File: config.mk
export PLATFORM = ihp-sg13g2
export DESIGN_NAME = regfile_write_arbiter
export DESIGN_NICKNAME = d
export VERILOG_FILES = /design/src/rtl/regfile_write_arbiter.sv
export SDC_FILE = /design/constraint.sdc
export NUM_CORES = 1
export LEC_CHECK = 0
export BUFFER_PORTS_ARGS = -buffer_cell sg13g2_buf_1
export CORE_AREA = 24 24 203 188
export CTS_CLUSTER_SIZE = 7
export DETAILED_ROUTE_END_ITERATION = 16
export DIE_AREA = 0 0 227 212
export PLACE_DENSITY = 0.81
export SLEW_MARGIN = 20
export SYNTH_ARGS = -nofsm -noshare
export SYNTH_HDL_FRONTEND = slang
export SYNTH_SLANG_ARGS = --single-unit
File: constraint.sdc
create_clock -name clock -period 1.6 [get_ports clock]
set_input_delay 0.24 -clock clock [delete_from_list [all_inputs] [get_ports clock]]
set_output_delay 0.24 -clock clock [all_outputs]
set_load 0.05 [all_outputs]
File: src/rtl/regfile_write_arbiter.sv
// regfile_write_arbiter: shares the single register-file write port among
// NUM_REQ writeback sources using one-entry buffers and round-robin issue.
//
// Ports:
//   clock            : system clock, all state on rising edge
//   ctrl_reset       : synchronous active-high reset
//   req_valid[i]     : requester i offers a write
//   req_ready[i]     : buffer i can accept a write this cycle
//   req_reg          : requester i index at [i*ADDR_WIDTH +: ADDR_WIDTH]
//   req_data         : requester i data at [i*DATA_WIDTH +: DATA_WIDTH]
//   ctrl_writeEnable : registered regfile write enable
//   ctrl_writeReg    : registered regfile write index
//   data_writeReg    : registered regfile write data
//   grant_id         : requester issued at the last edge
//   grant_valid      : a buffer was drained at the last edge (incl. r0 drops)
//   pending_mask     : bit r set while any buffer holds a write to r
//   zero_drops       : saturating count of discarded register-0 writes
module regfile_write_arbiter #(
   parameter int NUM_REQ    = 3,
   parameter int DATA_WIDTH = 32,
   parameter int ADDR_WIDTH = 5
) (
   input  logic                          clock,
   input  logic                          ctrl_reset,
   input  logic [NUM_REQ-1:0]            req_valid,
   output logic [NUM_REQ-1:0]            req_ready,
   input  logic [NUM_REQ*ADDR_WIDTH-1:0] req_reg,
   input  logic [NUM_REQ*DATA_WIDTH-1:0] req_data,
   output logic                          ctrl_writeEnable,
   output logic [ADDR_WIDTH-1:0]         ctrl_writeReg,
   output logic [DATA_WIDTH-1:0]         data_writeReg,
   output logic [2:0]                    grant_id,
   output logic                          grant_valid,
   output logic [2**ADDR_WIDTH-1:0]      pending_mask,
   output logic [7:0]                    zero_drops
);

   logic [NUM_REQ-1:0]    buf_full;
   logic [ADDR_WIDTH-1:0] buf_reg  [NUM_REQ];
   logic [DATA_WIDTH-1:0] buf_data [NUM_REQ];

   logic [2:0]            rr_ptr;
   logic [2:0]            rr_next;

   logic                  found;
   logic [2:0]            win;
   logic [ADDR_WIDTH-1:0] win_reg;
   logic [DATA_WIDTH-1:0] win_data;
   logic [NUM_REQ-1:0]    grant;
   logic [NUM_REQ-1:0]    accept;

   // Round-robin search: first pass covers rr_ptr..NUM_REQ-1, second pass
   // wraps to the low indices. The winner's contents are muxed here too.
   always_comb begin
      found    = 1'b0;
      win      = '0;
      win_reg  = '0;
      win_data = '0;
      grant    = '0;
      for (int i = 0; i < NUM_REQ; i++) begin
         if (!found && buf_full[i] && i >= int'(rr_ptr)) begin
            found    = 1'b1;
            win      = 3'(i);
            win_reg  = buf_reg[i];
            win_data = buf_data[i];
            grant[i] = 1'b1;
         end
      end
      for (int i = 0; i < NUM_REQ; i++) begin
         if (!found && buf_full[i]) begin
            found    = 1'b1;
            win      = 3'(i);
            win_reg  = buf_reg[i];
            win_data = buf_data[i];
            grant[i] = 1'b1;
         end
      end
   end

   always_comb begin
      if (int'(win) == NUM_REQ - 1) begin
         rr_next = '0;
      end else begin
         rr_next = win + 3'd1;
      end
   end

   // A buffer being drained this cycle may refill at the same edge.
   always_comb begin
      if (ctrl_reset) begin
         req_ready = '0;
      end else begin
         req_ready = ~buf_full | grant;
      end
   end

   assign accept = req_valid & req_ready;

   always_ff @(posedge clock) begin
      if (ctrl_reset) begin
         buf_full <= '0;
      end else begin
         for (int i = 0; i < NUM_REQ; i++) begin
            if (accept[i]) begin
               buf_full[i] <= 1'b1;
            end else if (grant[i]) begin
               buf_full[i] <= 1'b0;
            end
         end
      end
   end

   always_ff @(posedge clock) begin
      for (int i = 0; i < NUM_REQ; i++) begin
         if (accept[i]) begin
            buf_reg[i]  <= req_reg[i*ADDR_WIDTH +: ADDR_WIDTH];
            buf_data[i] <= req_data[i*DATA_WIDTH +: DATA_WIDTH];
         end
      end
   end

   always_ff @(posedge clock) begin
      if (ctrl_reset) begin
         rr_ptr           <= '0;
         ctrl_writeEnable <= 1'b0;
         ctrl_writeReg    <= '0;
         data_writeReg    <= '0;
         grant_id         <= '0;
         grant_valid      <= 1'b0;
         zero_drops       <= '0;
      end else if (found) begin
         rr_ptr           <= rr_next;
         ctrl_writeEnable <= (win_reg != '0);
         ctrl_writeReg    <= win_reg;
         data_writeReg    <= win_data;
         grant_id         <= win;
         grant_valid      <= 1'b1;
         if (win_reg == '0 && zero_drops != 8'hFF) begin
            zero_drops <= zero_drops + 8'd1;
         end
      end else begin
         ctrl_writeEnable <= 1'b0;
         grant_valid      <= 1'b0;
      end
   end

   // A buffer being granted still counts as pending until its edge.
   always_comb begin
      pending_mask = '0;
      for (int i = 0; i < NUM_REQ; i++) begin
         if (buf_full[i]) begin
            pending_mask[buf_reg[i]] = 1'b1;
         end
      end
   end

endmodule

==> results of run 1 <==
## per-layer routing
metal | wire length, µm | vias to the layer above
Metal1 | - | 3341
Metal2 | 17400 | 2897
Metal3 | 14200 | 242
Metal4 | 1810 | 6
Metal5 | 8 | -
## worst max-delay path, delay by kind of cell, from the launching register on
kind	cells	cell delay, ns
and+or+nand+nor	4	0.46
buffers and inverters	3	0.33
DFF	1	0.22
## Yosys cell counts
cell / count
dfrbpq_1: 164
mux2_1: 116
a22oi_1: 97
nand2_1: 64
buf_1: 54
a21oi_1: 48
nor2_1: 25
nor2b_1: 23
inv_1: 18
o21ai_1: 17
and2_1: 15
nor3_1: 10
nand3_1: 8
a221oi_1: 7
and3_1: 6
buf_2: 4
nor4_2: 3
buf_4: 2
nor4_1: 2
or3_1: 2
buf_8: 1
inv_8: 1
nand2_2: 1
nand2b_1: 1
or4_1: 1
tiehi: 1
tielo: 1
xor2_1: 1
## per-stage QoR
| step | std cells | instance area (µm²) | total power (W) |
|---|---|---|---|
| 3_5_place_dp | 1072 | 16800 | 0.00791 |
| 6_report | 1142 | 18800 | 0.0123 |
| 3_3_place_gp | 1072 | 16800 | 0.00786 |
| 2_1_floorplan | 856 | 15100 | 0.00744 |
| 4_1_cts | 1127 | 18400 | 0.0122 |
| 5_1_grt | 1142 | 18800 | 0.0127 |
## layout make-up
cell class / count / share of cell area
multi-input cells: 447 / 0.285
clock inverters: 4 / 0.00116
inverters: 19 / 0.00628
repair buffers: 294 / 0.135
flip-flops and latches: 164 / 0.429
tie cells: 165 / 0.0638
clock buffers: 49 / 0.0801
## logic make-up after synthesis
logic type / count (synthesis) / share of synthesized area
AOI/OAI and AO/OA: 169 / 0.126
buffers and inverters: 80 / 0.0430
muxes: 116 / 0.152
xor gates and xnor gates: 1 / 0.00105
and+or+nand+nor: 161 / 0.0992
other: 2 / 0.00105
DFF: 164 / 0.579
## power by group through the flow
stage	Combinational (W)	Sequential [W]	Clock (W)
finish	0.00147	0.00651	0.00430
global route	0.00159	0.00657	0.00450
CTS	0.00140	0.00651	0.00433
detailed placement	0.00136	0.00655	0
global placement	0.00133	0.00653	0
floorplan	0.000843	0.00660	0
## cells in the final DEF, fill, tap and decap left out, types with 4 or more instances in the layout
cell      netlist  layout
inv_1          18      21
a21oi_2         0       4
nand3_1         8       8
buf_4           2      13
nor4_2          3       4
nor2b_1        23      15
a21oi_1        48      44
dfrbpq_1      164     157
nand2_2         1       4
buf_16          0      16
nand2_1        64      61
a22oi_1        97      97
nor3_1         10       7
and3_1          6       4
nor2b_2         0       8
o21ai_1        17      17
tiehi           1     164
nor2_1         25      24
buf_8           1      48
a221oi_1        7       7
buf_2           4      39
mux2_1        116     116
and2_1         15      14
dfrbpq_2        0       7
buf_1          54     227
## worst paths after layout
kind	slack (ns)	end	from	cells after the start
setup / recovery	-0.007	pending_mask[13]	buf_full[1]$_SDFFE_PP0P_	7
hold / removal	0.06	buf_full[2]$_SDFFE_PP0P_	req_valid[2]	3
setup reg to reg	0.01	zero_drops[1]$_SDFFE_PP0P_	buf_full[1]$_SDFFE_PP0P_	8
hold reg to reg	0.31	ctrl_writeReg[1]$_SDFFE_PP0P_	ctrl_writeReg[1]$_SDFFE_PP0P_	2
## repair_timing
action / 4_1_cts / 5_1_grt
cloned: 0 / 0
setup endpoints to repair: 50 / 49
hold buffers: 0 / 0
setup buffers: 2 / 15
pin swaps: 4 / 14
resized for setup: 48 / 45
==> results.yml, run 1 <==
sta:
  finalHoldViolations: 0
  setup-violations-final: 1
  clock.fmax_ghz: 0.622
  final.setup.tns_ns: -0.00715
  final_max_slew_viol_count: 0
  holdWs_ns: 0.0575
  worst_slack_ns: -0.00715
  drv_fanout: 1
  rsz0062_at_grt: "yes"
  worstMarginPinSlew_ns: 0.371
  fin_crit_sh: 1.00
  skew_ns: 0.00510
  min_period_ns: 1.61
  slew_headroom: 0.852
global_route:
  grt.metal2_usage: 0.226
  grt.busiest_layer: "Metal2"
  grt_pass1_vias: 6621
  grt_pass1_wl_mm: 48.5
  use_metal4: 0.00209
  grt_max_degree: 17
  grt_use_metal3: 0.139
  gr-total-overflow: 0
  grt_antenna_before_repair: 0
  grt.total_usage: 0.0893
yosys:
  ys_types: 28
  synth_top_cell_by_area: "dfrbpq_1"
  synth_seq_cells: 164
  syn_inst: 693
  yosysWarnings: 3
  ys_top_cells_by_area: "dfrbpq_1 (58%), mux2_1 (15%), a22oi_1 (7.6%), nand2_1 (3.3%), a21oi_1 (3.1%)"
  syn_area_per_cell_um2: 20.0
  synth.cell_area_mm2: 0.0139
  synth_top_area_share: 0.579
  yosysSeqAreaShare: 0.579
power_and_ir_drop:
  switching_power_w: 0.00245
  intPower_w: 0.00984
  pwr-share-comb: 0.120
  ir_drop_mv: 11.0
  powerDensity_mw_per_mm2: 654
  sw_frac_of_total: 0.199
  seq_power_share: 0.530
  clock_power_share: 0.350
  leakagePower_nw: 735
floorplan:
  top_level_ports: 201
  design.core.area_mm2: 0.0283
  die_y_um: 212
  die_area_mm2: 0.0481
  dieWidth_um: 227
  start_util: 0.490
  rows: 42
  tapCellCount: 0
setup_path:
  path_class: "register to output port"
  crit_slowest_cell: "dfrbpq_2"
  slowest_delay_ns: 0.22
  cp.arrival_ns: 1.37
  critPathCaptureType: "output port"
  cp.required_ns: 1.36
  startpoint_type: "register"
  crit_chain: "buf_8 > and2_2 > nor2b_2 > buf_2 > nand2_1 > nand2_2 > buf_8"
  cp_max_fo: 6
  cp_common_cell: "buf_8"
placed_design:
  gp_congestion: 0.572
  hpwl_mm: 26.2
  dp_slack_ns: -0.0946
  port_buffers: 199
cells_and_area:
  finish.utilization: 0.662
  multi_input_area_mm2: 0.00534
  largest_reg_flops: 96
  layout.nets: 1256
  drive_above_1_share: 0.133
  area_delta_synth_final_pct: 35.2
  seqCellArea_mm2: 0.00805
  diodes: 0
  nFillCells: 1342
cts:
  cts_tree: "built"
  cts.sinks: 164
  clkTransAtPathRegs_ns: 0.03
  htreeDepth: 5
  clockBufferDepth: 3
  cts_root_buf: "buf_8"
  clk_latency_ns: 0.37
  cts_buffers: 49
run:
  max_cap_violations: 0
detailed_routing:
  vias_per_cell: 5.68
  dr.pass1.iters: 5
  drt_iter0_markers: 368
  routed_wl_mm: 33.4
  vias: 6486
  drc_errors: 0
  routedWlPerCell_um: 29.2
  ant_nets: 0
outcome:
  status: "complete, but fails checks"
  violations: "fanout limit, setup timing"
worst_hold_path:
  hp-class: "input pin to register"
No activity file was read; power rests on OpenSTA's default activity.
==> inputs of run 2 (changes only) <==
--- a/config.mk
+++ b/config.mk
@@ -6,10 +6,10 @@
 export NUM_CORES = 1
 export LEC_CHECK = 0
 export BUFFER_PORTS_ARGS = -buffer_cell sg13g2_buf_1
-export CORE_AREA = 24 24 203 188
+export CORE_AREA = 17 17 196 181
 export CTS_CLUSTER_SIZE = 7
 export DETAILED_ROUTE_END_ITERATION = 16
-export DIE_AREA = 0 0 227 212
+export DIE_AREA = 0 0 213 198
 export PLACE_DENSITY = 0.81
 export SLEW_MARGIN = 20
 export SYNTH_ARGS = -nofsm -noshare
==> run 2 against run 1 <==
Net effect:
- the flow still finishes with violations (fanout limit, setup timing)
- setup slack better by 0.0031 ns
- clock power about the same
- register-to-register slack about the same
- largest cell class unchanged
- largest power group unchanged
==> results.yml, run 2 (same netlist as run 1, synthesis figures left out) <==
sta:
  finalHoldViolations: 0
  worstMarginPinSlew_ns: 0.359
  drv_fanout: 1
  slew_headroom: 0.857
  worst_slack_ns: -0.00403
  clock.fmax_ghz: 0.623
  fin_crit_sh: 1.00
  final.setup.tns_ns: -0.00403
  skew_ns: 0.00672
  final_max_slew_viol_count: 0
  rsz0062_at_grt: "yes"
  setup-violations-final: 1
  min_period_ns: 1.60
  holdWs_ns: 0.0580
setup_path:
  cp.arrival_ns: 1.84
  cp.required_ns: 1.84
  startpoint_type: "register"
  path_class: "register to register"
  cp_max_fo: 6
  critPathCaptureType: "register"
cts:
  cts_root_buf: "buf_8"
  htreeDepth: 5
  clkTransAtPathRegs_ns: 0.03
  cts_tree: "built"
  clk_latency_ns: 0.37
  clockBufferDepth: 3
  cts.sinks: 164
  cts_buffers: 49
cells_and_area:
  layout.nets: 1258
  largest_reg_flops: 96
  mostFrequentLayoutCells: "buf_1 (220), tiehi (164), dfrbpq_1 (153), mux2_1 (116), a22oi_1 (97)"
  final_cells: 1144
  final_common_cell: "buf_1"
  area_delta_synth_final_pct: 34.8
  stdcell_area_mm2: 0.0187
  drive_above_1_share: 0.143
  diodes: 0
global_route:
  grt_pass1_vias: 6559
  grt_max_degree: 17
  gr-total-overflow: 0
  grt_antenna_before_repair: 0
  grt_pass1_wl_mm: 47.7
  grt.total_usage: 0.0996
outcome:
  violations: "fanout limit, setup timing"
  status: "complete, but fails checks"
floorplan:
  dieWidth_um: 213
  die_y_um: 198
  tapCellCount: 0
  start_util: 0.490
  rows: 42
  top_level_ports: 201
  die_area_mm2: 0.0422
  design.core.area_mm2: 0.0283
detailed_routing:
  drc_errors: 0
  routed_wl_mm: 32.6
  drt_iter0_markers: 427
  dr.pass1.iters: 4
  vias: 6476
  routedWlPerCell_um: 28.5
  vias_per_cell: 5.66
  ant_nets: 0
worst_hold_path:
  hp-class: "input pin to register"
power_and_ir_drop:
  intPower_w: 0.00982
  clock_power_share: 0.352
  pwr-share-comb: 0.118
  leakagePower_nw: 744
  ir_drop_mv: 15.3
  powerDensity_mw_per_mm2: 657
  switching_power_w: 0.00248
  seq_power_share: 0.531
  sw_frac_of_total: 0.202
placed_design:
  dp.cells: 1072
  port_buffers: 199
  gp_congestion: 0.555
  hpwl_mm: 25.1
  postPlaceCellArea_mm2: 0.0167
run:
  max_cap_violations: 0
## run 2: cell types whose count changed in the layout (fill, tap and decap cells not counted), moves of 2 or more
cell      before  now
buf_2         39   51
buf_8         48   40
buf_1        227  220
buf_4         13   18
dfrbpq_1     157  153
dfrbpq_2       7   11
nand2_1       61   64
nand2_2        4    1
nor2_1        24   22
nor2_2         1    3
nor2b_1       15   13
nor2b_2        8   10
## run 2: final timing paths
kind                                   end  slack, ns                     startpoint  cells after the start
min              buf_data[0][58]$_DFFE_PP_       0.06                   req_data[58]                      2
max             zero_drops[6]$_SDFFE_PP0P_     -0.004       buf_full[1]$_SDFFE_PP0P_                      9
max reg2reg     zero_drops[6]$_SDFFE_PP0P_     -0.004       buf_full[1]$_SDFFE_PP0P_                      9
min reg2reg  ctrl_writeReg[2]$_SDFFE_PP0P_       0.30  ctrl_writeReg[2]$_SDFFE_PP0P_                      2
## run 2: metal layers
metal,wire (µm),global-route usage,up-vias
Metal1,-,-,3356
Metal2,16700,0.243,2882
Metal3,14300,0.162,238
Metal4,1530,0.00125,0
Metal5,0,0,-
## run 2: power groups by stage
stage          Clock, W  Combinational (W)  Sequential, W
4_1_cts         0.00434            0.00138        0.00652
3_3_place_gp          0            0.00131        0.00654
5_1_grt         0.00454            0.00156        0.00658
6_report        0.00433            0.00145        0.00653
3_5_place_dp          0            0.00134        0.00656
2_1_floorplan         0           0.000843        0.00660
## run 2: cell type report
cell class	instances	area, µm²
repair buffers	296	2490
multi-input cells	447	5340
clock inverters	4	21.8
flip-flops and latches	164	8050
tie cells	165	1200
inverters	19	116
fillers	1312	9630
clock buffers	49	1500
## run 2: through the flow
| stage | total power [W] | utilization | worst slack [ns] |
|---|---|---|---|
| after floorplan | 0.00744 | - | 0.000761 |
| after global placement | 0.00785 | 0.589 | 0.0266 |
| after detailed placement | 0.00790 | 0.589 | -0.0548 |
| after CTS | 0.0122 | 0.649 | 0.000942 |
| after global routing | 0.0127 | 0.660 | -0.101 |
| final | 0.0123 | 0.660 | -0.00403 |
## run 2: repair_timing
action                                  CTS  global route
setup buffers                             5            15
endpoints found under the setup margin   56            86
pin swaps                                 3            10
gates resized for setup                  53            53
hold buffers                              0             0
## run 2: worst max-delay path, stage by stage, from the launching register on
cell	delay [ns]
dfrbpq_2	0.21
inv_1	0.08
a221oi_1	0.25
nor2b_2	0.11
buf_1	0.09
a221oi_1	0.23
buf_2	0.15
nand3_1	0.11
o21ai_1	0.13
nor2b_1	0.13
==> inputs of run 3 (changes only) <==
==> constraint.sdc (replaced) <==
create_clock -name clock -period 1.6 [get_ports clock]
set_input_delay 0.24 -clock clock [delete_from_list [all_inputs] [get_ports clock]]
set_output_delay 0.24 -clock clock [all_outputs]
set_load 0.005 [all_outputs]
==> run 3 against run 2 <==
Net effect:
- the flow still finishes with violations (fanout limit, setup timing)
- maximum frequency decreased by 1.8%
- final cell count is 0.26% lower
- total power is 2.7% lower
- combinational power is 19% lower
- clock power about the same
- cell area shrank 1.6%
- wire length decreased by 2.1%
- non-clock buffer count decreased by 3
- sequential cell count is the same
- global-route usage barely moved
- via count shrank 0.80%
- hold slack lost 0.0041 ns
- critical endpoint is now zero_drops[1]$_SDFFE_PP0P_
==> results.yml, run 3 (same netlist as run 1, synthesis figures left out) <==
floorplan:
  start_util: 0.490
  rows: 42
  tapCellCount: 0
  design.core.area_mm2: 0.0283
  top_level_ports: 201
  dieWidth_um: 213
  die_y_um: 198
  die_area_mm2: 0.0422
global_route:
  use_metal4: 0.000627
  grt_pass1_wl_mm: 48.0
  grt_max_degree: 17
  grt_use_metal3: 0.165
  grt.metal2_usage: 0.242
  grt_antenna_before_repair: 0
  grt.busiest_layer: "Metal2"
  grt.total_usage: 0.100
  grt_pass1_vias: 6756
  gr-total-overflow: 0
setup_path:
  startpoint_type: "register"
  r2r-end: "zero_drops[1]$_SDFFE_PP0P_"
  path_class: "register to register"
  cp_max_fo: 7
  reg2reg_from: "rr_ptr[0]$_SDFFE_PP0P_"
  slowest_delay_ns: 0.20
  r2r_slack_ns: -0.03
  critPathCaptureType: "register"
  ff2ff_path_depth: 10
  crit_slowest_cell: "dfrbpq_2"
  crit_chain: "nor2b_2 > buf_2 > a221oi_1 > and2_1 > a221oi_1 > nand3_1 > buf_4 > buf_8 > nor4_2 > mux2_1"
  cp.required_ns: 1.85
  cp.arrival_ns: 1.88
  cp_common_cell: "a221oi_1"
cts:
  cts.sinks: 164
  holdBufCountCts: 0
  clockBufferDepth: 3
  cts_tree: "built"
  cts_buffers: 49
  cts_root_buf: "buf_8"
  clkTransAtPathRegs_ns: 0.03
  htreeDepth: 5
  clk_latency_ns: 0.37
placed_design:
  gp_congestion: 0.547
  port_buffers: 199
  dp.cells: 1074
  postPlaceCellArea_mm2: 0.0167
  hpwl_mm: 25.1
sta:
  clock.fmax_ghz: 0.612
  rsz0062_at_grt: "yes"
  fin_crit_sh: 1.02
  final.setup.tns_ns: -0.0609
  skew_ns: 0.00955
  worstMarginPinSlew_ns: 0.322
  holdWs_ns: 0.0538
  drv_fanout: 1
  min_period_ns: 1.63
  worst_slack_ns: -0.0332
  final_max_slew_viol_count: 0
  slew_headroom: 0.871
  setup-violations-final: 2
  finalHoldViolations: 0
power_and_ir_drop:
  pwr-share-comb: 0.097
  clock_power_share: 0.359
  leakagePower_nw: 741
  switching_power_w: 0.00218
  ir_drop_mv: 7.08
  seq_power_share: 0.544
  sw_frac_of_total: 0.182
  powerDensity_mw_per_mm2: 650
  intPower_w: 0.00980
cells_and_area:
  layout.nets: 1255
  area_delta_synth_final_pct: 32.6
  final_cells: 1141
  multi_input_area_mm2: 0.00529
  final_common_cell: "buf_1"
  mostFrequentLayoutCells: "buf_1 (269), tiehi (164), dfrbpq_1 (158), mux2_1 (116), a22oi_1 (97)"
  drive_above_1_share: 0.0859
  largest_reg_flops: 96
  stdcell_area_mm2: 0.0184
  seqCellArea_mm2: 0.00805
  finish.utilization: 0.650
  diodes: 0
  nFillCells: 1390
detailed_routing:
  routedWlPerCell_um: 27.9
  routed_wl_mm: 31.9
  vias: 6424
  dr.pass1.iters: 5
  drt_iter0_markers: 538
  drc_errors: 0
  ant_nets: 0
  vias_per_cell: 5.63
worst_hold_path:
  hold_path.startpoint: "req_data[83]"
  hp-class: "input pin to register"
  min_path_cells: 2
  min_to: "buf_data[0][83]$_DFFE_PP_"
outcome:
  status: "complete, but fails checks"
  violations: "fanout limit, setup timing"
run:
  max_cap_violations: 0
[run 3: cell count changes in the layout (fill, tap and decap cells not counted), sizes merged]
cell	delta
buf	-3
[run 3: routing by layer]
| layer | share of wire | vias to the layer above | wire length [µm] |
|---|---|---|---|
| Metal5 | 0.00094 | - | 30 |
| Metal4 | 0.033 | 9 | 1050 |
| Metal3 | 0.45 | 194 | 14400 |
| Metal2 | 0.51 | 2871 | 16400 |
| Metal1 | - | 3350 | - |
[run 3: worst max path at each step]
stage / start / end / slack [ns] / cells past startpoint
5_1_grt: rr_ptr[0]$_SDFFE_PP0P_ / zero_drops[1]$_SDFFE_PP0P_ / -0.12 / 10
6_report: rr_ptr[0]$_SDFFE_PP0P_ / zero_drops[1]$_SDFFE_PP0P_ / -0.03 / 10
3_5_place_dp: buf_full[0]$_SDFFE_PP0P_ / zero_drops[5]$_SDFFE_PP0P_ / -0.009 / 9
2_1_floorplan: buf_full[0]$_SDFFE_PP0P_ / zero_drops[4]$_SDFFE_PP0P_ / 0.09 / 10
3_3_place_gp: rr_ptr[0]$_SDFFE_PP0P_ / zero_drops[5]$_SDFFE_PP0P_ / 0.07 / 10
4_1_cts: buf_reg[0][2]$_DFFE_PP_ / pending_mask[5] / 0.01 / 6
[run 3: area by class of cell]
cell class | count | share of cell area
flip-flops and latches | 164 | 0.437
multi-input cells | 447 | 0.287
repair buffers | 293 | 0.122
clock buffers | 49 | 0.0817
tie cells | 165 | 0.0650
inverters | 19 | 0.00640
clock inverters | 4 | 0.00118
[run 3: critical path: cells and delay by family, from the launching register on]
family                 cells  cell delay, ns
AO/OA/AOI/OAI              2            0.30
AND/OR/NAND/NOR            4            0.53
multiplexers               1            0.19
flip-flops                 1            0.20
buffers and inverters      3            0.31
[run 3: repair_timing]
action,4_1_cts,5_1_grt
pin swaps,2,9
hold endpoints to repair,0,0
setup endpoints to repair,19,48
setup buffers,3,11
resized for setup,7,27
[run 3: per-stage QoR]
| stage | power (W) | setup WS (ns) |
|---|---|---|
| 2_1_floorplan | 0.00718 | 0.0885 |
| 3_5_place_dp | 0.00763 | -0.00857 |
| 3_3_place_gp | 0.00758 | 0.0656 |
| 5_1_grt | 0.0124 | -0.122 |
| 4_1_cts | 0.0120 | 0.0143 |
| 6_report | 0.0120 | -0.0332 |
[run 3: power groups by stage]
| stage | Combinational (W) | Sequential (W) | Clock [W] |
|---|---|---|---|
| after floorplan | 0.000769 | 0.00641 | 0 |
| after global placement | 0.00106 | 0.00653 | 0 |
| after detailed placement | 0.00109 | 0.00654 | 0 |
| after CTS | 0.00111 | 0.00651 | 0.00435 |
| after global routing | 0.00128 | 0.00655 | 0.00452 |
| final | 0.00117 | 0.00651 | 0.00430 |
